## src/rtl/cmd_pkg.sv

```systemverilog
// Opcodes and FSM state encoding shared by the command stream decoder.
// state      | meaning
// S_OP       | waiting for / decoding an opcode byte
// S_TRI      | shifting triangle payload bytes
// S_TEX_AH   | expecting texture address high byte
// S_TEX_AL   | expecting texture address low byte
// S_TEX_LEN  | expecting texture word count (0 = 256)
// S_TEX_DATA | assembling texture words
// S_REG_A    | expecting register address
// S_REG_D    | expecting register data
// S_PUSH     | holding a completed triangle until the vertex FIFO accepts it
package cmd_pkg;

  localparam logic [7:0] OP_NOP = 8'h00;
  localparam logic [7:0] OP_TRI = 8'h01;
  localparam logic [7:0] OP_TEX = 8'h02;
  localparam logic [7:0] OP_REG = 8'h03;

  typedef enum logic [3:0] {
    S_OP,
    S_TRI,
    S_TEX_AH,
    S_TEX_AL,
    S_TEX_LEN,
    S_TEX_DATA,
    S_REG_A,
    S_REG_D,
    S_PUSH
  } state_t;

endpackage

```

## src/rtl/cmd_byte_shifter.sv

```systemverilog
// Byte-wide shift-in register; last_o flags that the byte loaded now completes a WIDTH-bit word.
module cmd_byte_shifter #(
  parameter int WIDTH = 16
) (
  input  logic             clk,
  input  logic             rst,
  input  logic             load_i,
  input  logic [7:0]       byte_i,
  output logic [WIDTH-1:0] data_o,
  output logic             last_o
);

  localparam int NBYTES = WIDTH / 8;
  localparam logic [7:0] LAST_IDX = 8'(NBYTES - 1);

  logic [WIDTH-1:0] data_q;
  logic [7:0]       cnt_q;

  assign last_o = (cnt_q == LAST_IDX);
  assign data_o = data_q;

  // Earliest byte ends up in the MSBs once the word is complete.
  always_ff @(posedge clk or posedge rst) begin
    if (rst) begin
      data_q <= '0;
      cnt_q  <= '0;
    end else if (load_i) begin
      data_q <= WIDTH'({data_q, byte_i});
      cnt_q  <= last_o ? 8'd0 : cnt_q + 8'd1;
    end
  end

endmodule

```

## src/rtl/command_stream_decoder.sv

```systemverilog
// Opcode-framed byte stream decoder feeding vertex FIFO, texture RAM and control registers.
// Define CMD_STATS_EN to add the stat_tri_cnt / stat_tex_cnt counters.
module command_stream_decoder
  import cmd_pkg::*;
#(
  parameter int TRI_BYTES = 60,
  parameter int TEX_W     = 16,
  parameter int TEX_AW    = 14
) (
  input  logic                   clk,
  input  logic                   rst,
  input  logic [7:0]             command_rddata,
  output logic                   command_pull,
  input  logic                   command_empty,
  input  logic                   triangle_full,
  output logic [TRI_BYTES*8-1:0] triangle_wrdata,
  output logic                   triangle_push,
  output logic [TEX_AW-1:0]      tex_wraddr,
  output logic [TEX_W-1:0]       tex_wrdata,
  output logic                   tex_we,
  output logic [7:0]             reg_wraddr,
  output logic [7:0]             reg_wrdata,
  output logic                   reg_we,
  output logic                   cmd_error,
`ifdef CMD_STATS_EN
  output logic [15:0]            stat_tri_cnt,
  output logic [15:0]            stat_tex_cnt,
`endif
  output logic                   idle
);

  state_t            state_q, state_d;
  logic              inflight_q;
  logic [7:0]        addr_hi_q;
  logic [TEX_AW-1:0] tex_addr_q;
  logic [7:0]        len_q;
  logic              tex_we_q;
  logic [7:0]        reg_addr_q;
  logic [7:0]        reg_data_q;
  logic              reg_we_q;
  logic              err_q;

  logic last_byte, stall, push, err_set;
  logic tri_load, tri_last, tex_load, tex_last;

  assign tri_load = inflight_q && (state_q == S_TRI);
  assign tex_load = inflight_q && (state_q == S_TEX_DATA);

  cmd_byte_shifter #(.WIDTH(TRI_BYTES*8)) u_tri_shift (
    .clk    (clk),
    .rst    (rst),
    .load_i (tri_load),
    .byte_i (command_rddata),
    .data_o (triangle_wrdata),
    .last_o (tri_last)
  );

  cmd_byte_shifter #(.WIDTH(TEX_W)) u_tex_shift (
    .clk    (clk),
    .rst    (rst),
    .load_i (tex_load),
    .byte_i (command_rddata),
    .data_o (tex_wrdata),
    .last_o (tex_last)
  );

  always_comb begin
    state_d   = state_q;
    last_byte = 1'b0;
    stall     = 1'b0;
    push      = 1'b0;
    err_set   = 1'b0;
    case (state_q)
      S_OP: if (inflight_q) begin
        if (command_rddata == OP_TRI)      state_d = S_TRI;
        else if (command_rddata == OP_TEX) state_d = S_TEX_AH;
        else if (command_rddata == OP_REG) state_d = S_REG_A;
        else begin
          last_byte = 1'b1;
          err_set   = (command_rddata != OP_NOP);
        end
      end
      S_TRI: if (inflight_q && tri_last) begin
        last_byte = 1'b1;
        state_d   = S_PUSH;
      end
      S_TEX_AH:  if (inflight_q) state_d = S_TEX_AL;
      S_TEX_AL:  if (inflight_q) state_d = S_TEX_LEN;
      S_TEX_LEN: if (inflight_q) state_d = S_TEX_DATA;
      S_TEX_DATA: if (inflight_q && tex_last && (len_q == 8'd1)) begin
        last_byte = 1'b1;
        state_d   = S_OP;
      end
      S_REG_A: if (inflight_q) state_d = S_REG_D;
      S_REG_D: if (inflight_q) begin
        last_byte = 1'b1;
        state_d   = S_OP;
      end
      S_PUSH: begin
        stall = 1'b1;
        if (!triangle_full) begin
          push    = 1'b1;
          state_d = S_OP;
        end
      end
      default: state_d = S_OP;
    endcase
  end

  // Never pull past the end of a packet: the next opcode must be decoded first.
  assign command_pull = !command_empty && !stall && !last_byte;

  always_ff @(posedge clk or posedge rst) begin
    if (rst) begin
      state_q    <= S_OP;
      inflight_q <= 1'b0;
      addr_hi_q  <= '0;
      tex_addr_q <= '0;
      len_q      <= '0;
      tex_we_q   <= 1'b0;
      reg_addr_q <= '0;
      reg_data_q <= '0;
      reg_we_q   <= 1'b0;
      err_q      <= 1'b0;
    end else begin
      state_q    <= state_d;
      inflight_q <= command_pull;
      err_q      <= err_q | err_set;
      tex_we_q   <= tex_load && tex_last;
      reg_we_q   <= inflight_q && (state_q == S_REG_D);
      if (inflight_q && (state_q == S_TEX_AH)) addr_hi_q <= command_rddata;
      if (inflight_q && (state_q == S_TEX_AL)) tex_addr_q <= TEX_AW'({addr_hi_q, command_rddata});
      else if (tex_we_q) tex_addr_q <= tex_addr_q + TEX_AW'(1);
      if (inflight_q && (state_q == S_TEX_LEN)) len_q <= command_rddata;
      else if (tex_load && tex_last) len_q <= len_q - 8'd1;
      if (inflight_q && (state_q == S_REG_A)) reg_addr_q <= command_rddata;
      if (inflight_q && (state_q == S_REG_D)) reg_data_q <= command_rddata;
    end
  end

  assign triangle_push = push;
  assign tex_wraddr    = tex_addr_q;
  assign tex_we        = tex_we_q;
  assign reg_wraddr    = reg_addr_q;
  assign reg_wrdata    = reg_data_q;
  assign reg_we        = reg_we_q;
  assign cmd_error     = err_q;
  assign idle          = (state_q == S_OP) && !inflight_q;

`ifdef CMD_STATS_EN
  logic [15:0] stat_tri_q, stat_tex_q;

  always_ff @(posedge clk or posedge rst) begin
    if (rst) begin
      stat_tri_q <= '0;
      stat_tex_q <= '0;
    end else begin
      if (push)     stat_tri_q <= stat_tri_q + 16'd1;
      if (tex_we_q) stat_tex_q <= stat_tex_q + 16'd1;
    end
  end

  assign stat_tri_cnt = stat_tri_q;
  assign stat_tex_cnt = stat_tex_q;
`endif

endmodule

```

## config.mk

```make
export PLATFORM = asap7
export DESIGN_NAME = command_stream_decoder
export DESIGN_NICKNAME = d
export VERILOG_FILES = /design/src/rtl/cmd_pkg.sv /design/src/rtl/cmd_byte_shifter.sv /design/src/rtl/command_stream_decoder.sv
export SDC_FILE = /design/constraint.sdc
export NUM_CORES = 1
export LEC_CHECK = 0
export BUFFER_PORTS_ARGS = -buffer_cell BUFx2_ASAP7_75t_R
export CAP_MARGIN = 10
export CORE_AREA = 0.8 0.8 39.2 39.4
export CORNER = WC
export DETAILED_ROUTE_END_ITERATION = 16
export DIE_AREA = 0 0 40 40.2
export SYNTH_ARGS = -nofsm -noshare
export SYNTH_HDL_FRONTEND = slang
export SYNTH_SLANG_ARGS = --single-unit
```

## constraint.sdc

```tcl
# times in ps, capacitances in fF
create_clock -name clk -period 3720 [get_ports clk]
set_input_delay 558 -clock clk [delete_from_list [all_inputs] [get_ports clk]]
set_output_delay 558 -clock clk [all_outputs]
set_load 3 [all_outputs]
```

==> flow_summary.yaml, run 1 <==
drt:
  drt-pass1-iter-count: 4
  wl_m2_um: 3430
  routed_wl_um: 9160
  avgViaCountPerCell: 6.44
  dr_wl_m4_um: 1290
  drc: 0
  drt_iter0_markers: 557
  antenna_left: 0
  wl_m3_um: 4160
  wire_per_inst_um: 2.36
  via_count: 25000
placed_design:
  gp_congestion: 0.577
  dp_cells: 3821
  port_buffers: 543
  dp_hpwl_um: 6880
pwr:
  p_leak_nw: 3750
  powerDensity_nw_per_um2: 1780
  power_w: 0.000797
  worst_ir_drop_vdd_mv: 0.703
outcome:
  status: "finished clean"
die:
  dieWidth_um: 40
  die_area_um2: 1610
  rows: 142
  die_y_um: 40.2
  start_util: 0.249
  coreArea_um2: 1470
  ios: 544
clock_tree:
  htreeDepth: 2
  cts_setup_buffers: 0
  numCtsBuffers: 36
  clock_sinks: 564
  ctsHoldBuffers: 0
  tritoncts: "built"
  clk_latency_ps: 138
  clk_pin_slew_worst_paths_ps: 21
  clockRootBuffer: "BUFx8"
  clockBufferDepth: 3
  cts.repair.resized: 0
sta:
  tns_ps: 0
  hold_viol: 0
  finalWorstPathRequiredPeriod_ps: 1544
  finalSetupViolCount: 0
  worst_slew_pin_slew_ps: 289
  slew_headroom: 0.0962
  post-route-period-util: 0.415
  rsz0062_at_grt: "false"
  skew_ps: 14.5
  slew_violations: 0
  max_clock_freq_mhz: 648
layout:
  nNetsFinal: 3515
  nFillCells: 6822
  fin_cells: 3881
  drive_above_1_share: 0.345
  area_growth_pct: 22.1
  num_antenna_cells: 0
logic_synthesis:
  netlist.area_leader.share: 0.583
  postSynthAreaPerCell_um2: 0.149
  synth.distinct_cells: 38
  ys_warn_count: 1
  netlist_area_um2: 367
  synth.area.top_cells: "DFFASRHQNx1 (58%), OA21x2 (15%), NAND2x1 (13%)"
  synth-seq-area-share: 0.583
  synthCells: 2466
  yosys.area.top_type: "DFFASRHQNx1"
  synth-seq-cells: 564
setup_path:
  setup.worst_path.start_class: "primary input"
  cp.arrival_ps: 986
  worstPathMaxFanout: 8
  critPathKind: "primary input to output port"
  r2r-start: "state_q[1]$_DFFE_PP0P_"
  endpoint_kind: "output port"
  r2r-end: "u_tri_shift.data_o[337]$_DFFE_PP0P_"
  r2r_cells: 9
  r2r_slack_ps: 2348
  worstSetupStartpoint: "command_rddata[3]"
  critPathRequiredTime_ps: 3162
min_path:
  min_from: "cmd_error$_DFF_PP0_"
  min_to: "cmd_error$_DFF_PP0_"
  hp-class: "flip-flop to flip-flop"
  hold_depth: 1
job:
  max_cap_violations: 0
global_routing:
  grt_max_degree: 106
  first_global_vias: 22000
  grtUsageTotal: 0.0668
  grt_pass1_wl_um: 13400
  grt_overflow: 0
power breakdown:
group / internal (W) / switching [W] / leakage, nW
Combinational: 0.000175 / 0.000206 / 2000
Sequential: 0.000251 / 0.0000523 / 1460
Clock: 0.0000571 / 0.0000515 / 290
Total: 0.000483 / 0.000310 / 3750
registers in the layout (all words and copies together), names as in the netlist, 4 cells and up:
name and cells:
state_q 4, tex_wraddr 14, len_q 8, u_tex_shift.data_o 16, reg_wraddr 8, u_tri_shift.cnt_q 8, addr_hi_q 6, reg_wrdata 8
u_tri_shift.data_o 480, u_tex_shift.cnt_q 8
synth_stat cells (all sizes together):
cell type / n
AND2: 13
AND3: 10
AND4: 4
AND5: 8
AO21: 22
AO211: 1
AO221: 4
AO32: 1
AOI21: 2
AOI211: 2
AOI22: 1
BUF: 133
DFFASRHQN: 564
INV: 547
NAND2: 524
NAND3: 1
NOR2: 14
NOR3: 2
OA21: 522
OA211: 5
OA31: 1
OAI21: 8
OR2: 13
OR3: 22
OR4: 9
OR5: 7
TIEHI: 1
XNOR2: 16
XOR2: 9
critical path, stage by stage:
cell     delay (ps)
BUFx2            39
OR4x1            75
OR3x1            58
AO221x1          80
OR3x2            74
OA211x2          56
BUFx2            41
cell families (layout without fill, tap and decap cells):
group / count (synthesis) / in the layout / share of synthesized area
flip-flops: 564 / 564 / 0.583
XOR/XNOR: 25 / 25 / 0.0110
other: 1 / 564 / 0.000119
buffers and inverters: 680 / 1176 / 0.0934
AO/OA/AOI/OAI: 569 / 569 / 0.160
AND/OR/NAND/NOR: 627 / 627 / 0.153
metrics by stage:
stage,utilization,worst slack [ps],hold WS (ps),cell area [um2]
5_1_grt,0.305,2169,85.3,448
4_1_cts,0.305,2179,83.2,448
3_5_place_dp,0.295,2180,82.8,434
3_3_place_gp,0.295,2182,82.4,434
6_report,0.305,2176,82.3,448
2_1_floorplan,-,387,77.6,391
metal layers:
| metal | track usage | share of wire | vias to the layer above |
|---|---|---|---|
| M1 | - | - | 8941 |
| M2 | 0.153 | 0.37 | 14300 |
| M3 | 0.126 | 0.45 | 1494 |
| M4 | 0.0370 | 0.14 | 319 |
| M5 | 0.0129 | 0.031 | 0 |
| M6 | 0 | 0 | 0 |
| M7 | 0 | 0 | - |
layout make-up:
class                           instances  area, um2  area share
Sequential cell                       564        214       0.477
Multi-Input combinational cell       1221        119       0.265
Timing Repair Buffer                  569       42.3      0.0945
Clock buffer                           48       12.7      0.0283
Inverter                              547       24.0      0.0535
Tap cell                              356       10.4      0.0232
Clock inverter                         12       1.36     0.00303
Tie cell                              564       24.7      0.0551
layout by cell type (no fill, tap or decap), drive strengths merged, types with 14 or more instances in the layout:
master,netlist,routed
INV,547,558
NOR2,14,14
NAND2,524,524
DFFASRHQN,564,564
OR3,22,22
AO21,22,22
OA21,522,522
XNOR2,16,16
BUF,133,617
TIEHI,1,564
worst max path at each step:
stage                               endpoint  slack [ps]  depth (start not counted)
finish                          command_pull        2176                          7
global route                    command_pull        2169                          7
CTS                             command_pull        2179                          7
detailed placement              command_pull        2180                          7
global placement                command_pull        2182                          7
floorplan           addr_hi_q[0]$_DFFE_PP0P_         387                          1
Note: power is estimated with default switching activity, not from simulation.
==> run 2: changes to the inputs <==
--- a/config.mk
+++ b/config.mk
@@ -5,12 +5,13 @@
 export SDC_FILE = /design/constraint.sdc
 export NUM_CORES = 1
 export LEC_CHECK = 0
+export ABC_AREA = 1
 export BUFFER_PORTS_ARGS = -buffer_cell BUFx2_ASAP7_75t_R
 export CAP_MARGIN = 10
-export CORE_AREA = 0.8 0.8 39.2 39.4
+export CORE_AREA = 0.8 0.8 39.6 39.8
 export CORNER = WC
 export DETAILED_ROUTE_END_ITERATION = 16
-export DIE_AREA = 0 0 40 40.2
+export DIE_AREA = 0 0 40.4 40.6
 export SYNTH_ARGS = -nofsm -noshare
 export SYNTH_HDL_FRONTEND = slang
 export SYNTH_SLANG_ARGS = --single-unit
==> constraint.sdc (replaced) <==
# times in ps, capacitances in fF
create_clock -name clk -period 1254 [get_ports clk]
set_input_delay 188.1 -clock clk [delete_from_list [all_inputs] [get_ports clk]]
set_output_delay 188.1 -clock clk [all_outputs]
set_load 3 [all_outputs]
==> run 2 against run 1 <==
  * Sequential share of layout area about the same
  * Setup slack lost 1800 ps
  * Largest power group is now sequential cells
  * Routed wire length down 0.17%
  * Sequential power is 15% higher
  * Largest cell class unchanged
  * Highest routed layer unchanged
==> flow_summary.yaml, run 2 <==
layout:
  area_growth_pct: 20.0
  finalCoreUtilization: 0.297
  design_area_um2: 448
  largest_reg_flops: 480
  num_antenna_cells: 0
  nFillCells: 6943
  drive_above_1_share: 0.194
  nNetsFinal: 3597
  layout_common_cells: "INVx1 (582), DFFASRHQNx1 (564), TIEHIx1 (564)"
  final_common_cell: "INVx1"
global_routing:
  grt_util_m2: 0.148
  grt_pass1_wl_um: 13300
  m4_usage: 0.0331
  grtUsagem3: 0.125
  grtUsageTotal: 0.0654
  grt_max_degree: 87
  grt_overflow: 0
  first_global_vias: 21900
  top_usage_layer: "M2"
die:
  die_y_um: 40.6
  dieWidth_um: 40.4
  rows: 144
  start_util: 0.248
  die_area_um2: 1640
  coreArea_um2: 1510
  ios: 544
clock_tree:
  clockBufferDepth: 3
  clk_pin_slew_worst_paths_ps: 23
  clockRootBuffer: "BUFx8"
  ctsHoldBuffers: 0
  cts.repair.resized: 0
  tritoncts: "built"
  clock_sinks: 564
  numCtsBuffers: 37
  clk_latency_ps: 137
  cts_setup_buffers: 0
  htreeDepth: 2
sta:
  rsz0062_at_grt: "false"
  hold_viol: 0
  skew_ps: 15.4
  post-route-period-util: 0.701
  tns_ps: 0
  finalWorstPathRequiredPeriod_ps: 879
  finalSetupViolCount: 0
  slew_violations: 0
  worst_slew_pin_slew_ps: 264
  max_clock_freq_mhz: 1140
  slew_headroom: 0.175
placed_design:
  gp_congestion: 0.562
  postPlaceCellArea_um2: 432
  dp_hpwl_um: 6890
  port_buffers: 543
setup_path:
  crit_slowest_cell: "DFFASRHQNx1"
  critPathKind: "flip-flop to output port"
  endpoint_kind: "output port"
  setup.worst_path.start_class: "flip-flop"
  critPathRequiredTime_ps: 1066
  max_stage_delay_ps: 120
  cp.arrival_ps: 690
  path_delay_family: "simple AND/OR/NAND/NOR gates"
  path_common_cell: "NOR2x1"
  crit_chain: "NAND2x1 -> NOR2x1 -> NAND2x2 -> NOR2x1 -> NOR3x1 -> AND3x1 -> BUFx2"
  worstPathMaxFanout: 25
  path_buf_inv: 1
drt:
  wire_per_inst_um: 2.30
  drt_iter0_markers: 679
  avgViaCountPerCell: 6.27
  antenna_left: 0
  routed_wl_um: 9150
  drt-pass1-iter-count: 4
  drc: 0
  via_count: 24900
logic_synthesis:
  synth_ff_type: "DFFASRHQNx1"
  synth.most_common_cell: "INVx1"
  synth.distinct_cells: 32
  synthArstFlopShare: 1.00
  synth-seq-area-share: 0.573
  synthCells: 2533
  netlist.area_leader.share: 0.573
  synth.area.top_cells: "DFFASRHQNx1 (57%), NOR2x1 (13%), AO21x1 (12%)"
  postSynthAreaPerCell_um2: 0.147
  netlist_area_um2: 373
  synth-seq-cells: 564
  yosys.area.top_type: "DFFASRHQNx1"
  synth_commonest_cells: "INVx1 (583), DFFASRHQNx1 (564), NOR2x1 (551), AO21x1 (531), BUFx12f (46)"
  ys_warn_count: 1
pwr:
  p_leak_nw: 4680
  worst_ir_drop_vdd_mv: 1.14
  power_w: 0.000967
  powerDensity_nw_per_um2: 2160
outcome:
  status: "finished clean"
job:
  max_cap_violations: 0
min_path:
  hp-class: "primary input to async pin"
[run 2: path summary, 6_finish.rpt]
check / start / endpoint / slack, ps / cells after the start
setup / recovery: state_q[3]$_DFFE_PP0P_ / command_pull / 375 / 7
hold / removal: rst / u_tri_shift.data_o[40]$_DFFE_PP0P_ / 77 / 2
setup reg to reg: state_q[3]$_DFFE_PP0P_ / u_tri_shift.data_o[294]$_DFFE_PP0P_ / 466 / 7
hold reg to reg: addr_hi_q[0]$_DFFE_PP0P_ / tex_wraddr[8]$_DFFE_PP0P_ / 89 / 1
max in group asynchronous: rst / u_tri_shift.data_o[218]$_DFFE_PP0P_ / 828 / 4
min in group clk: addr_hi_q[0]$_DFFE_PP0P_ / tex_wraddr[8]$_DFFE_PP0P_ / 89 / 1
[run 2: layer usage]
| layer | part of all wire | routed length [um] |
|---|---|---|
| M5 | 0.038 | 348 |
| M2 | 0.37 | 3340 |
| M7 | 0 | 0 |
| M3 | 0.46 | 4230 |
| M6 | 0 | 0 |
| M4 | 0.13 | 1230 |
[run 2: logic make-up (layout without fill, tap and decap cells)]
logic type | count (synthesis) | in the layout | synth area share
buf+inv | 706 | 1218 | 0.119
simple gates | 644 | 644 | 0.154
compound gates | 603 | 603 | 0.147
flops | 564 | 564 | 0.573
xor+xnor | 15 | 15 | 0.00645
other cells | 1 | 564 | 0.000117
[run 2: where the power goes]
group,switching (W),leakage (nW),internal [W]
Sequential,0.0000324,1050,0.000317
Combinational,0.000184,3320,0.0000973
Clock,0.000154,303,0.000178
Total,0.000371,4680,0.000592
[run 2: stage by stage]
stage / worst slack [ps] / instances / hold slack (ps)
6_report: 375 / 3969 / 76.5
3_5_place_dp: 473 / 3907 / 88.4
2_1_floorplan: 157 / 3096 / 83.3
5_1_grt: 322 / 3969 / 67.1
3_3_place_gp: 484 / 3907 / 90.1
4_1_cts: 343 / 3969 / 70.8
[run 2: worst reg2reg max path: cells and delay by family, from the launching register on]
family / cells / stage delay (ps)
flops: 1 / 120
compound gates: 1 / 42
simple gates: 4 / 292
buf+inv: 2 / 321
[run 2: cell type report]
type / instances / area, um2 / share of cell area
clock buffers: 53 / 13.4 / 0.0300
clock inverters: 9 / 2.07 / 0.00462
inverters: 587 / 26.0 / 0.0580
multi-input cells: 1262 / 115 / 0.257
flip-flops and latches: 564 / 214 / 0.478
well taps: 361 / 10.5 / 0.0235
tie cells: 564 / 24.7 / 0.0551
repair buffers: 569 / 42.4 / 0.0946
